### src/rtl/uart_rx_packet_ctrl.sv
// Frames the UART RX byte stream into length-prefixed, checksummed packets.
// The payload is buffered and released over valid/ready only after the checksum passes.
module uart_rx_packet_ctrl #(
    parameter logic [7:0] SYNC_BYTE      = 8'hA5,
    parameter int         MAX_LEN        = 16,
    parameter int         TIMEOUT_CYCLES = 1000
) (
    input  logic       clk,
    input  logic       reset_n,
    input  logic       i_Rx_Done,
    input  logic [7:0] i_Rx_Byte,
    output logic       o_Pkt_Valid,
    input  logic       i_Pkt_Ready,
    output logic [7:0] o_Pkt_Byte,
    output logic       o_Pkt_Last,
    output logic [7:0] o_Pkt_Len,
    output logic       o_Busy,
    output logic       o_Chk_Err,
    output logic       o_Len_Err,
    output logic       o_Timeout,
    output logic       o_Overrun
);

    localparam int PW = $clog2(MAX_LEN + 1);
    localparam int AW = (MAX_LEN > 1) ? $clog2(MAX_LEN) : 1;
    localparam int TW = $clog2(TIMEOUT_CYCLES + 1);
    localparam logic [PW-1:0] PTR_ONE  = 1;
    localparam logic [TW-1:0] TMO_ONE  = 1;
    localparam logic [TW-1:0] TMO_LAST = TW'(TIMEOUT_CYCLES - 1);
    localparam logic [7:0]    LEN_MAX  = 8'(MAX_LEN);

    typedef enum logic [2:0] {S_HUNT, S_LEN, S_PAYLOAD, S_CHECK, S_DRAIN} state_t;

    state_t        r_state;
    logic [7:0]    r_len;
    logic [7:0]    r_acc;
    logic [PW-1:0] r_wr_ptr;
    logic [PW-1:0] r_rd_ptr;
    logic [TW-1:0] r_tmo;
    logic [7:0]    r_buf [0:MAX_LEN-1];
    logic          r_pkt_valid;
    logic [7:0]    r_pkt_byte;
    logic          r_pkt_last;
    logic [7:0]    r_pkt_len;
    logic          r_chk_err;
    logic          r_len_err;
    logic          r_timeout;
    logic          r_overrun;

    logic [7:0]    w_acc_sum;
    logic [PW-1:0] w_wr_nxt;
    logic [PW-1:0] w_rd_nxt;
    logic          w_in_pkt;
    logic          w_xfer;

    assign w_acc_sum = r_acc + i_Rx_Byte;
    assign w_wr_nxt  = r_wr_ptr + PTR_ONE;
    assign w_rd_nxt  = r_rd_ptr + PTR_ONE;
    assign w_in_pkt  = (r_state == S_LEN) || (r_state == S_PAYLOAD) || (r_state == S_CHECK);
    assign w_xfer    = r_pkt_valid & i_Pkt_Ready;

    // Write is gated by wr_ptr < LEN <= MAX_LEN, so the truncated index never aliases.
    always_ff @(posedge clk) begin
        if (r_state == S_PAYLOAD && i_Rx_Done)
            r_buf[r_wr_ptr[AW-1:0]] <= i_Rx_Byte;
    end

    always_ff @(posedge clk or negedge reset_n) begin
        if (!reset_n) begin
            r_state     <= S_HUNT;
            r_len       <= 8'h00;
            r_acc       <= 8'h00;
            r_wr_ptr    <= '0;
            r_rd_ptr    <= '0;
            r_tmo       <= '0;
            r_pkt_valid <= 1'b0;
            r_pkt_byte  <= 8'h00;
            r_pkt_last  <= 1'b0;
            r_pkt_len   <= 8'h00;
            r_chk_err   <= 1'b0;
            r_len_err   <= 1'b0;
            r_timeout   <= 1'b0;
            r_overrun   <= 1'b0;
        end else begin
            r_chk_err <= 1'b0;
            r_len_err <= 1'b0;
            r_timeout <= 1'b0;
            r_overrun <= 1'b0;

            // A strobe on the expiry cycle is handled below as a byte, so it wins.
            if (w_in_pkt && !i_Rx_Done) begin
                if (r_tmo == TMO_LAST) begin
                    r_timeout <= 1'b1;
                    r_state   <= S_HUNT;
                end else begin
                    r_tmo <= r_tmo + TMO_ONE;
                end
            end

            case (r_state)
                S_HUNT: begin
                    if (i_Rx_Done && i_Rx_Byte == SYNC_BYTE) begin
                        r_state <= S_LEN;
                        r_tmo   <= '0;
                    end
                end
                S_LEN: begin
                    if (i_Rx_Done) begin
                        r_tmo    <= '0;
                        r_len    <= i_Rx_Byte;
                        r_acc    <= i_Rx_Byte;
                        r_wr_ptr <= '0;
                        if (i_Rx_Byte == 8'h00 || i_Rx_Byte > LEN_MAX) begin
                            r_len_err <= 1'b1;
                            r_state   <= S_HUNT;
                        end else begin
                            r_state <= S_PAYLOAD;
                        end
                    end
                end
                S_PAYLOAD: begin
                    if (i_Rx_Done) begin
                        r_tmo    <= '0;
                        r_acc    <= w_acc_sum;
                        r_wr_ptr <= w_wr_nxt;
                        if (8'(w_wr_nxt) == r_len)
                            r_state <= S_CHECK;
                    end
                end
                S_CHECK: begin
                    if (i_Rx_Done) begin
                        r_tmo <= '0;
                        if (w_acc_sum == 8'h00) begin
                            r_state     <= S_DRAIN;
                            r_rd_ptr    <= '0;
                            r_pkt_valid <= 1'b1;
                            r_pkt_byte  <= r_buf[0];
                            r_pkt_last  <= (r_len == 8'd1);
                            r_pkt_len   <= r_len;
                        end else begin
                            r_chk_err <= 1'b1;
                            r_state   <= S_HUNT;
                        end
                    end
                end
                S_DRAIN: begin
                    if (i_Rx_Done)
                        r_overrun <= 1'b1;
                    if (w_xfer) begin
                        if (r_pkt_last) begin
                            r_state     <= S_HUNT;
                            r_pkt_valid <= 1'b0;
                            r_pkt_last  <= 1'b0;
                            r_pkt_byte  <= 8'h00;
                        end else begin
                            r_rd_ptr   <= w_rd_nxt;
                            r_pkt_byte <= r_buf[w_rd_nxt[AW-1:0]];
                            r_pkt_last <= (8'(w_rd_nxt) == r_len - 8'd1);
                        end
                    end
                end
                default: r_state <= S_HUNT;
            endcase
        end
    end

    assign o_Pkt_Valid = r_pkt_valid;
    assign o_Pkt_Byte  = r_pkt_byte;
    assign o_Pkt_Last  = r_pkt_last;
    assign o_Pkt_Len   = r_pkt_len;
    assign o_Busy      = (r_state != S_HUNT);
    assign o_Chk_Err   = r_chk_err;
    assign o_Len_Err   = r_len_err;
    assign o_Timeout   = r_timeout;
    assign o_Overrun   = r_overrun;

endmodule

### config.mk
export PLATFORM = ihp-sg13g2
export DESIGN_NAME = uart_rx_packet_ctrl
export DESIGN_NICKNAME = d
export VERILOG_FILES = /design/src/rtl/uart_rx_packet_ctrl.sv
export SDC_FILE = /design/constraint.sdc
export NUM_CORES = 1
export LEC_CHECK = 0
export BUFFER_PORTS_ARGS = -buffer_cell sg13g2_buf_2
export CAP_MARGIN = 20
export CORE_MARGIN = 24
export CORE_UTILIZATION = 50
export CTS_BUF_LIST = sg13g2_buf_8
export DETAILED_ROUTE_END_ITERATION = 7
export PLACE_DENSITY = 0.72
export SLEW_MARGIN = 20
export SYNTH_ARGS = -nofsm -noshare
export SYNTH_HDL_FRONTEND = slang
export SYNTH_SLANG_ARGS = --single-unit
### constraint.sdc
create_clock -name clk -period 1.79 [get_ports clk]
set_clock_uncertainty 0.05 [all_clocks]
set_input_delay 0 -clock clk [delete_from_list [all_inputs] [get_ports clk]]
set_output_delay 0 -clock clk [all_outputs]
set_load 0.02 [all_outputs]
==> load_flow_metrics.sql, run 1 <==
INSERT INTO impl_metrics (metric_group, metric, value, unit) VALUES
('final_layout', 'final_net_count', '1097', ''),
('cts', 'worst_skew_late_latency', '0.31', 'ns'),
('cts', 'cts_made_buffers', '49', ''),
('job', 'max_cap_violations', '0', ''),
('critical_path', 'timing.critical_path.arrival', '1.90', 'ns'),
('sta', 'post-route-period-util', '0.986', ''),
('power', 'leakagePower', '975', 'nW'),
('cts', 'h-tree-depth', '5', ''),
('cts', 'tritoncts_clock_tree', 'done', ''),
('cts', 'cts.sink_count', '189', ''),
('sta', 'final.min_clock_period', '1.76', 'ns'),
('die', 'fp.dieH', '235', 'um'),
('yosys', 'synth_ff_type', 'sg13g2_dfrbpq_1', ''),
('power', 'p_seq_frac', '0.626', ''),
('power', 'cellInternalPower', '0.00779', 'W'),
('cts', 'cts-root-buf', 'sg13g2_buf_8', ''),
('placement', 'post-place-cells', '1018', ''),
('route', 'wl_per_cell', '28.3', 'um'),
('die', 'core', '33900', 'um2'),
('sta', 'finalMaxSlewViolations', '0', ''),
('sta', 'setup_viol', '0', ''),
('final_layout', 'finish.instance_area', '20300', 'um2'),
('sta', 'fin_tns_setup', '0', 'ns'),
('placement', 'hpwlAfterDp', '22900', 'um'),
('route', 'drt-initial-drc-count', '297', ''),
('cts', 'cts.reportedPaths.clkPinSlew', '0.03', 'ns'),
('power', 'power.clock.fraction', '0.352', ''),
('global_routing', 'grtUsageTotal', '0.0758', ''),
('sta', 'worst-slew-pin-transition', '0.343', 'ns'),
('yosys', 'synth.avg_cell_area', '21.0', 'um2'),
('placement', 'placed_area', '18800', 'um2'),
('power', 'power_per_cell_area', '451', 'nW/um2'),
('global_routing', 'grt_start_max_net_pins', '17', ''),
('final_layout', 'layout-drive-gt1-share', '0.0985', ''),
('die', 'placementRows', '48', ''),
('die', 'tapCellCount', '0', ''),
('critical_path', 'worst_endpoint_required_time', '1.93', 'ns'),
('power', 'peak_supply_drop', '6.32', 'mV'),
('die', 'io_pins', '35', ''),
('route', 'drt_pre_antenna_iters', '4', ''),
('sta', 'timing.final.hold_violations', '0', ''),
('final_layout', 'fill_cells', '1659', ''),
('critical_path', 'startpoint_type', 'primary input', ''),
('route', 'vias', '6690', ''),
('power', 'switching_share', '0.148', ''),
('placement', 'preCtsSetupSlack', '0.0224', 'ns'),
('run_status', 'outcome', 'finished with violations', ''),
('global_routing', 'grt.overflow.total', '0', ''),
('die', 'initial_core_util', '0.515', ''),
('die', 'die-area', '55100', 'um2'),
('final_layout', 'flow.area_growth_from_synthesis', '16.1', '%'),
('global_routing', 'grt_pass1_wl', '48300', 'um'),
('global_routing', 'antenna_found_initial', '0', ''),
('yosys', 'yosysSeqAreaShare', '0.531', ''),
('critical_path', 'worstSetupEndpointType', 'flop', ''),
('final_layout', 'layout_common_cells', '188 x sg13g2_dfrbpq_1, 128 x sg13g2_tiehi, 127 x sg13g2_mux2_1', ''),
('final_layout', 'finalNonFillerCells', '1086', ''),
('route', 'final_antenna_net_count', '0', ''),
('hold_path', 'holdCritPathClass', 'in -> reg', ''),
('route', 'viasPerCell', '6.16', ''),
('yosys', 'post_synth_num_cell_types', '35', ''),
('yosys', 'synthesis.instances', '829', ''),
('die', 'die_w', '235', 'um'),
('sta', 'slew_headroom', '0.863', ''),
('critical_path', 'timing_worst_setup_path_type', 'in -> reg', ''),
('yosys', 'yosys_warnings', '1', ''),
('placement', 'gp_routability_congestion', '0.488', ''),
('yosys', 'ys_seq_elements', '189', ''),
('run_status', 'failed_checks', 'max-fanout violations', ''),
('power', 'final_power', '0.00915', 'W'),
('sta', 'fanout_violations', '1', ''),
('cts', 'ctsLongestPathBuffers', '3', ''),
('critical_path', 'timing.critical_path.fanout_max', '8', ''),
('route', 'route.detailed.drc', '0', ''),
('power', 'power.net_switching', '0.00136', 'W'),
('final_layout', 'num_antenna_cells', '0', ''),
('final_layout', 'final_common_cell', 'sg13g2_dfrbpq_1', ''),
('yosys', 'syn_area', '17400', 'um2'),
('global_routing', 'grt_pass1_vias', '7139', ''),
('placement', 'portBuffers', '34', ''),
('route', 'wirelength_routed', '30800', 'um'),
('power', 'power_frac_comb', '0.022', ''),
('sta', 'grt_setup_unrepaired', 'true', ''),
('sta', 'setup_slack', '0.0258', 'ns'),
('sta', 'achievable-frequency', '567', 'MHz');
[stage by stage]
stage | hold WS [ns] | utilization
global placement | 0.141 | 0.556
detailed placement | 0.143 | 0.556
CTS | 0.00872 | 0.595
finish | 0.0248 | 0.598
global route | 0.0519 | 0.598
floorplan | 0.0470 | -
[cell type report]
cell class                      count  area (um2)  share of cell area
Sequential cell                   189        9260               0.457
Multi-Input combinational cell    532        7350               0.363
Timing Repair Buffer              164        1420              0.0703
Clock buffer                       49        1160              0.0571
Tie cell                          128         929              0.0459
Inverter                           21         116             0.00573
Clock inverter                      3        16.3            0.000806
[power groups by stage]
stage | sequential (W) | clock, W | combinational [W]
detailed placement | 0.00578 | 0 | 0.000180
finish | 0.00573 | 0.00322 | 0.000200
CTS | 0.00573 | 0.00324 | 0.000192
global placement | 0.00578 | 0 | 0.000177
global route | 0.00572 | 0.00342 | 0.000224
floorplan | 0.00578 | 0 | 0.000112
[cells in the mapped netlist, types with 18 or more instances]
| cell type | instances | area [um2] |
|---|---|---|
| sg13g2_dfrbpq_1 | 189 | 9260 |
| sg13g2_a21oi_1 | 24 | 218 |
| sg13g2_nor3_1 | 18 | 163 |
| sg13g2_nor2_1 | 45 | 327 |
| sg13g2_mux2_1 | 127 | 2300 |
| sg13g2_mux4_1 | 40 | 1520 |
| sg13g2_buf_1 | 75 | 544 |
| sg13g2_nand2_1 | 61 | 443 |
| sg13g2_inv_1 | 20 | 109 |
| sg13g2_o21ai_1 | 62 | 562 |
| sg13g2_nand2b_1 | 18 | 163 |
[cells by family after synthesis]
family | share of synthesized area
AND/OR/NAND/NOR | 0.106
XOR/XNOR | 0.0200
multiplexers | 0.219
buffers and inverters | 0.0478
AO/OA/AOI/OAI | 0.0754
other | 0.000416
flip-flops | 0.531
[path summary, 6_finish.rpt]
| check | cells past startpoint | from | slack (ns) | to |
|---|---|---|---|---|
| max in group asynchronous | 4 | reset_n | 0.97 | r_wr_ptr[3] |
| worst max register to register | 10 | r_acc[5] | 0.03 | o_Pkt_Len[0] |
| worst min register to register | 2 | r_buf[3][3] | 0.23 | r_buf[3][3] |
| worst min-delay path | 4 | i_Rx_Byte[4] | 0.02 | r_acc[4] |
| worst max-delay path | 13 | i_Rx_Byte[0] | 0.03 | o_Pkt_Len[0] |
| min in group asynchronous | 2 | reset_n | 0.20 | r_tmo[5] |
[critical path, stage by stage]
cell and delay, ns:
sg13g2_dlygate4sd3_1 0.35, sg13g2_buf_2 0.13, sg13g2_a22oi_1 0.12, sg13g2_or3_2 0.23
sg13g2_buf_1 0.09, sg13g2_a221oi_1 0.16, sg13g2_nor3_2 0.08, sg13g2_xnor2_1 0.13
sg13g2_nor3_1 0.14, sg13g2_nand2b_1 0.11, sg13g2_buf_8 0.11, sg13g2_buf_4 0.10
sg13g2_mux2_1 0.14
[what timing repair did]
item / in CTS / in global routing
hold endpoints to repair: 21 / 0
setup buffers: 1 / 6
cloned: 0 / 0
setup endpoints to repair: 15 / 24
hold buffers: 9 / 0
pin swaps: 0 / 9
gates resized for setup: 0 / 6
[per-layer routing]
| metal | wire length [um] | global-route usage |
|---|---|---|
| Metal5 | 0 | 0 |
| Metal4 | 510 | 0.00111 |
| Metal3 | 14300 | 0.127 |
| Metal2 | 16000 | 0.180 |
[flip-flops by register name, indices dropped and copies added, names as in the netlist, 3 cells and up]
signal / flops
r_state: 3
r_acc: 8
r_wr_ptr: 5
r_len: 8
r_tmo: 10
o_Pkt_Byte: 8
o_Pkt_Len: 8
r_rd_ptr: 5
r_buf: 128
Note: power is estimated with default switching activity, not from simulation.
==> run 2: changes to the inputs <==
--- a/config.mk
+++ b/config.mk
@@ -7,11 +7,13 @@
 export LEC_CHECK = 0
 export BUFFER_PORTS_ARGS = -buffer_cell sg13g2_buf_2
 export CAP_MARGIN = 20
+export CELL_PAD_IN_SITES_DETAIL_PLACEMENT = 1
+export CELL_PAD_IN_SITES_GLOBAL_PLACEMENT = 1
 export CORE_MARGIN = 24
-export CORE_UTILIZATION = 50
+export CORE_UTILIZATION = 48
 export CTS_BUF_LIST = sg13g2_buf_8
 export DETAILED_ROUTE_END_ITERATION = 7
-export PLACE_DENSITY = 0.72
+export PLACE_DENSITY_LB_ADDON = 0.1
 export SLEW_MARGIN = 20
 export SYNTH_ARGS = -nofsm -noshare
 export SYNTH_HDL_FRONTEND = slang
==> load_flow_metrics.sql, run 2 (same netlist as run 1, synthesis figures left out) <==
INSERT INTO impl_metrics (metric_group, metric, value, unit) VALUES
('die', 'die_w', '239', 'um'),
('route', 'route.detailed.drc', '0', ''),
('final_layout', 'num_antenna_cells', '0', ''),
('sta', 'finalMaxSlewViolations', '0', ''),
('global_routing', 'antenna_found_initial', '0', ''),
('sta', 'fanout_violations', '1', ''),
('power', 'power_per_cell_area', '447', 'nW/um2'),
('die', 'fp.dieH', '239', 'um'),
('final_layout', 'largest_register_ff_count', '128', ''),
('sta', 'timing.final.hold_violations', '0', ''),
('global_routing', 'grt.overflow.total', '0', ''),
('die', 'placementRows', '49', ''),
('critical_path', 'worst_endpoint_required_time', '1.91', 'ns'),
('cts', 'ctsLongestPathBuffers', '3', ''),
('critical_path', 'worst-r2r-cell-count', '12', ''),
('cts', 'cts.sink_count', '189', ''),
('final_layout', 'final_common_cell', 'sg13g2_dfrbpq_1', ''),
('die', 'initial_core_util', '0.494', ''),
('power', 'peak_supply_drop', '6.04', 'mV'),
('die', 'die-area', '56900', 'um2'),
('placement', 'preCtsSetupSlack', '-0.0748', 'ns'),
('sta', 'setup_viol', '21', ''),
('die', 'io_pins', '35', ''),
('die', 'core', '35300', 'um2'),
('route', 'sum_of_routed_wire_segments_on_metal2', '19300', 'um'),
('critical_path', 'timing.critical_path.fanout_max', '8', ''),
('route', 'wirelength_routed', '35700', 'um'),
('final_layout', 'layout_common_cells', '185 x sg13g2_dfrbpq_1, 128 x sg13g2_tiehi, 127 x sg13g2_mux2_1', ''),
('route', 'drt-initial-drc-count', '290', ''),
('critical_path', 'timing_worst_setup_path_type', 'in -> reg', ''),
('final_layout', 'final_net_count', '1109', ''),
('route', 'wl_per_cell', '32.5', 'um'),
('route', 'route.metal3.wl', '15800', 'um'),
('route', 'metal4_length', '525', 'um'),
('sta', 'post-route-period-util', '1.05', ''),
('critical_path', 'timing.critical_path.arrival', '1.99', 'ns'),
('global_routing', 'grtUsageTotal', '0.0820', ''),
('run_status', 'outcome', 'finished with violations', ''),
('cts', 'cts_made_buffers', '49', ''),
('route', 'viasPerCell', '6.35', ''),
('cts', 'cts.reportedPaths.clkPinSlew', '0.03', 'ns'),
('cts', 'h-tree-depth', '5', ''),
('placement', 'hpwlAfterDp', '26500', 'um'),
('hold_path', 'holdCritPathClass', 'in -> reg', ''),
('critical_path', 'startpoint_type', 'primary input', ''),
('cts', 'worst_skew_late_latency', '0.31', 'ns'),
('placement', 'portBuffers', '34', ''),
('route', 'drt_pre_antenna_iters', '5', ''),
('die', 'tapCellCount', '0', ''),
('global_routing', 'grt_pass1_vias', '7533', ''),
('sta', 'slew_headroom', '0.842', ''),
('sta', 'grt_setup_unrepaired', 'true', ''),
('sta', 'hold_worst_slack', '0.0698', 'ns'),
('final_layout', 'layout-drive-gt1-share', '0.122', ''),
('sta', 'worst-slew-pin-transition', '0.396', 'ns'),
('cts', 'cts-root-buf', 'sg13g2_buf_8', ''),
('job', 'max_cap_violations', '0', ''),
('sta', 'achievable-frequency', '534', 'MHz'),
('route', 'final_antenna_net_count', '0', ''),
('final_layout', 'flow.area_growth_from_synthesis', '17.6', '%'),
('sta', 'setup_slack', '-0.0831', 'ns'),
('route', 'vias', '6970', ''),
('placement', 'gp_routability_congestion', '0.491', ''),
('run_status', 'failed_checks', 'max-fanout violations, negative setup slack', ''),
('sta', 'final.min_clock_period', '1.87', 'ns'),
('global_routing', 'grt_pass1_wl', '54700', 'um'),
('cts', 'tritoncts_clock_tree', 'done', ''),
('final_layout', 'fill_cells', '2121', ''),
('global_routing', 'grt_start_max_net_pins', '17', ''),
('power', 'final_power', '0.00916', 'W'),
('hold_path', 'worst_hold_stages', '3', ''),
('critical_path', 'worstSetupEndpointType', 'flop', ''),
('power', 'leakagePower', '949', 'nW');
## run 2: cell count changes in the layout (fill, tap and decap cells not counted), moves of 2 or more
cell             before  now
sg13g2_buf_2         46   55
sg13g2_buf_1        105   99
sg13g2_buf_4          2    7
sg13g2_buf_8         50   55
sg13g2_dfrbpq_1     188  185
sg13g2_dfrbpq_2       1    4
sg13g2_nor3_1        17   15
sg13g2_nor3_2         2    4
## run 2: report_power, final
part           switching (W)  total, W  internal (W)
logic               0.000151  0.000212     0.0000610
clock network        0.00121   0.00322       0.00201
registers         0.00000629   0.00573       0.00572
## run 2: path summary, 6_finish.rpt
check                              from      endpoint  slack (ns)
min reg2reg                 r_buf[9][3]   r_buf[9][3]        0.23
max                        i_Rx_Byte[2]    o_Pkt_Last       -0.08
min                        i_Rx_Byte[6]  r_buf[14][6]        0.07
max reg2reg                    r_acc[1]    o_Pkt_Last       -0.08
min in group asynchronous       reset_n     o_Timeout        0.25
max in group asynchronous       reset_n    r_state[1]        0.97
## run 2: routing by layer
| layer | share of wire | track usage | up-vias |
|---|---|---|---|
| Metal1 | - | - | 3538 |
| Metal2 | 0.54 | 0.203 | 3342 |
| Metal3 | 0.44 | 0.132 | 90 |
| Metal4 | 0.015 | 0.0000755 | 0 |
| Metal5 | 0 | 0 | - |
## run 2: metrics by stage
step | utilization | area, um2 | TNS (ns) | cells
3_3_place_gp | 0.533 | 18800 | 0 | 1004
6_report | 0.581 | 20500 | -1.16 | 1098
3_5_place_dp | 0.533 | 18800 | -0.613 | 1004
5_1_grt | 0.581 | 20500 | -3.51 | 1098
2_1_floorplan | - | 18400 | 0 | 956
4_1_cts | 0.573 | 20200 | 0 | 1078
## run 2: timing repair
item	CTS	global route
setup buffers	14	23
endpoints found under the hold margin	16	0
resized for setup	5	23
hold buffers	8	0
pin swaps	9	17
setup endpoints to repair	18	24
## run 2: final cells by class
type	count	area, um2	area share
clock inverter	3	16.3	0.000796
timing repair buffer	176	1640	0.0798
clock buffer	49	1160	0.0564
multi-input combinational	532	7380	0.360
sequential	189	9270	0.452
inverter	21	120	0.00584
tie	128	929	0.0453
## run 2: worst max-delay path, cell delays in order
cell                  delay [ns]
sg13g2_dlygate4sd3_1        0.36
sg13g2_buf_2                0.14
sg13g2_nor2_1               0.08
sg13g2_or4_1                0.25
sg13g2_a22oi_1              0.15
sg13g2_buf_2                0.12
sg13g2_a21oi_2              0.06
sg13g2_o21ai_1              0.13
sg13g2_nand3b_1             0.16
sg13g2_nand2b_2             0.16
sg13g2_buf_8                0.10
sg13g2_buf_2                0.08
sg13g2_buf_8                0.07
sg13g2_a221oi_1             0.12
==> run 3: changes to the inputs <==
--- a/config.mk
+++ b/config.mk
@@ -5,7 +5,7 @@
 export SDC_FILE = /design/constraint.sdc
 export NUM_CORES = 1
 export LEC_CHECK = 0
-export BUFFER_PORTS_ARGS = -buffer_cell sg13g2_buf_2
+export BUFFER_PORTS_ARGS = -buffer_cell sg13g2_buf_1
 export CAP_MARGIN = 20
 export CELL_PAD_IN_SITES_DETAIL_PLACEMENT = 1
 export CELL_PAD_IN_SITES_GLOBAL_PLACEMENT = 1
==> load_flow_metrics.sql, run 3 (same netlist as run 1, synthesis figures left out) <==
INSERT INTO impl_metrics (metric_group, metric, value, unit) VALUES
('run_status', 'outcome', 'finished with violations', ''),
('run_status', 'failed_checks', 'max-fanout violations, negative setup slack', ''),
('global_routing', 'grtUsageTotal', '0.0832', ''),
('cts', 'worst_skew_late_latency', '0.31', 'ns'),
('power', 'power_per_cell_area', '451', 'nW/um2'),
('die', 'die_w', '239', 'um'),
('final_layout', 'fill_cells', '2160', ''),
('route', 'viasPerCell', '6.32', ''),
('cts', 'cts.sink_count', '189', ''),
('final_layout', 'final_common_cell', 'sg13g2_dfrbpq_1', ''),
('route', 'vias', '6885', ''),
('critical_path', 'timing_worst_setup_path_type', 'reg -> reg', ''),
('sta', 'achievable-frequency', '523', 'MHz'),
('final_layout', 'finish.instance_area', '20300', 'um2'),
('critical_path', 'regToRegEndpoint', 'o_Pkt_Byte[5]', ''),
('global_routing', 'grt_start_max_net_pins', '17', ''),
('hold_path', 'holdCritPathClass', 'in -> reg', ''),
('sta', 'slew_headroom', '0.847', ''),
('sta', 'setup_slack', '-0.122', 'ns'),
('die', 'placementRows', '49', ''),
('critical_path', 'timing.critical_path.fanout_max', '8', ''),
('critical_path', 'worstSetupEndpointType', 'flop', ''),
('power', 'leakagePower', '952', 'nW'),
('sta', 'grt_setup_unrepaired', 'true', ''),
('job', 'max_cap_violations', '0', ''),
('final_layout', 'multiInputGateArea', '7370', 'um2'),
('route', 'wl_per_cell', '32.8', 'um'),
('placement', 'portBuffers', '34', ''),
('critical_path', 'worstReg2RegStart', 'r_acc[1]', ''),
('global_routing', 'grt_pass1_wl', '55200', 'um'),
('die', 'fp.dieH', '239', 'um'),
('die', 'tapCellCount', '0', ''),
('placement', 'preCtsSetupSlack', '-0.0728', 'ns'),
('cts', 'cts-root-buf', 'sg13g2_buf_8', ''),
('final_layout', 'layout.core_utilization', '0.576', ''),
('sta', 'worst-slew-pin-transition', '0.384', 'ns'),
('die', 'io_pins', '35', ''),
('cts', 'ctsLongestPathBuffers', '3', ''),
('hold_path', 'hold_path.startpoint', 'i_Rx_Byte[0]', ''),
('final_layout', 'largest_register_ff_count', '128', ''),
('sta', 'finalMaxSlewViolations', '0', ''),
('die', 'core', '35300', 'um2'),
('placement', 'gp_routability_congestion', '0.488', ''),
('cts', 'tritoncts_clock_tree', 'done', ''),
('final_layout', 'flow.area_growth_from_synthesis', '16.5', '%'),
('global_routing', 'antenna_found_initial', '0', ''),
('sta', 'setup_viol', '23', ''),
('final_layout', 'num_antenna_cells', '0', ''),
('critical_path', 'rrSetupSlack', '-0.12', 'ns'),
('cts', 'cts.reportedPaths.clkPinSlew', '0.03', 'ns'),
('sta', 'post-route-period-util', '1.07', ''),
('die', 'die-area', '56900', 'um2'),
('critical_path', 'timing.critical_path.arrival', '2.02', 'ns'),
('sta', 'timing.final.hold_violations', '0', ''),
('route', 'drt_pre_antenna_iters', '4', ''),
('route', 'route.detailed.drc', '0', ''),
('route', 'wirelength_routed', '35700', 'um'),
('cts', 'h-tree-depth', '5', ''),
('placement', 'placed_area', '18800', 'um2'),
('final_layout', 'area.sequential', '9260', 'um2'),
('critical_path', 'startpoint', 'r_acc[1]', ''),
('power', 'peak_supply_drop', '4.52', 'mV'),
('final_layout', 'layout_common_cells', '187 x sg13g2_dfrbpq_1, 128 x sg13g2_buf_1, 128 x sg13g2_tiehi', ''),
('critical_path', 'startpoint_type', 'flop', ''),
('global_routing', 'grt_pass1_vias', '7513', ''),
('placement', 'hpwlAfterDp', '26800', 'um'),
('cts', 'cts_made_buffers', '49', ''),
('critical_path', 'worstSetupEndpoint', 'o_Pkt_Byte[5]', ''),
('final_layout', 'layout-drive-gt1-share', '0.0854', ''),
('sta', 'final.min_clock_period', '1.91', 'ns'),
('die', 'initial_core_util', '0.494', ''),
('route', 'final_antenna_net_count', '0', ''),
('critical_path', 'worst-r2r-cell-count', '11', ''),
('critical_path', 'worst_endpoint_required_time', '1.89', 'ns'),
('global_routing', 'grt.overflow.total', '0', ''),
('route', 'drt-initial-drc-count', '281', ''),
('final_layout', 'final_net_count', '1100', ''),
('sta', 'fanout_violations', '1', '');
==> run 3: changes by cell type in the layout (fill, tap and decap cells not counted), sizes merged <==
cell and delta:
buf -7, dlygate4sd3 -2
==> run 3: worst max-delay path, cell delays in order, from the launching register on <==
cell and delay, ns:
sg13g2_dfrbpq_2 0.21, sg13g2_a22oi_1 0.10, sg13g2_or4_1 0.27, sg13g2_a22oi_1 0.18, sg13g2_buf_2 0.13, sg13g2_a21oi_2 0.07, sg13g2_o21ai_1 0.14, sg13g2_nand3b_1 0.13
sg13g2_nand2b_2 0.15, sg13g2_buf_8 0.10, sg13g2_buf_16 0.08, sg13g2_a221oi_1 0.15
==> run 3: layout make-up <==
class,count,share of cell area
repair buffers,167,0.0721
flip-flops and latches,189,0.456
tie cells,128,0.0457
clock buffers,49,0.0569
clock inverters,3,0.000804
multi-input cells,532,0.363
inverters,21,0.00571
==> run 3: report_power, final <==
part           switching [W]  total, W  internal [W]
clock                0.00121   0.00322       0.00201
sequential        0.00000686   0.00573       0.00572
combinational       0.000151  0.000209     0.0000576
==> run 3: how the worst min path moves through the flow <==
stage / endpoint / cells after the start
detailed placement: o_Overrun / 1
global placement: r_acc[2] / 3
global route: r_len[0] / 3
floorplan: o_Chk_Err / 0
CTS: r_len[0] / 3
finish: r_len[0] / 3
==> run 3: metrics by stage <==
stage	TNS (ns)	hold slack, ns	instances	power [W]
detailed placement	-0.499	0.215	1016	0.00596
global route	-4.86	0.0366	1089	0.00939
floorplan	0	0.0470	956	0.00589
CTS	0	0.0257	1087	0.00918
finish	-1.96	0.0448	1089	0.00916
global placement	0	0.213	1016	0.00595
==> run 3: what timing repair did <==
action                                  4_1_cts  5_1_grt
pin swaps                                     7       11
gates resized for setup                       2       18
endpoints found under the setup margin       20       26
hold endpoints to repair                     10        0
hold buffers                                  6        0
setup buffers                                13        4
cloned                                        0        0
==> run 3: layer usage <==
layer,global-route usage,routed length (um),up-vias
Metal5,0,0,-
Metal4,0.00264,665,0
Metal3,0.131,15500,103
Metal2,0.208,19600,3252
Metal1,-,-,3530
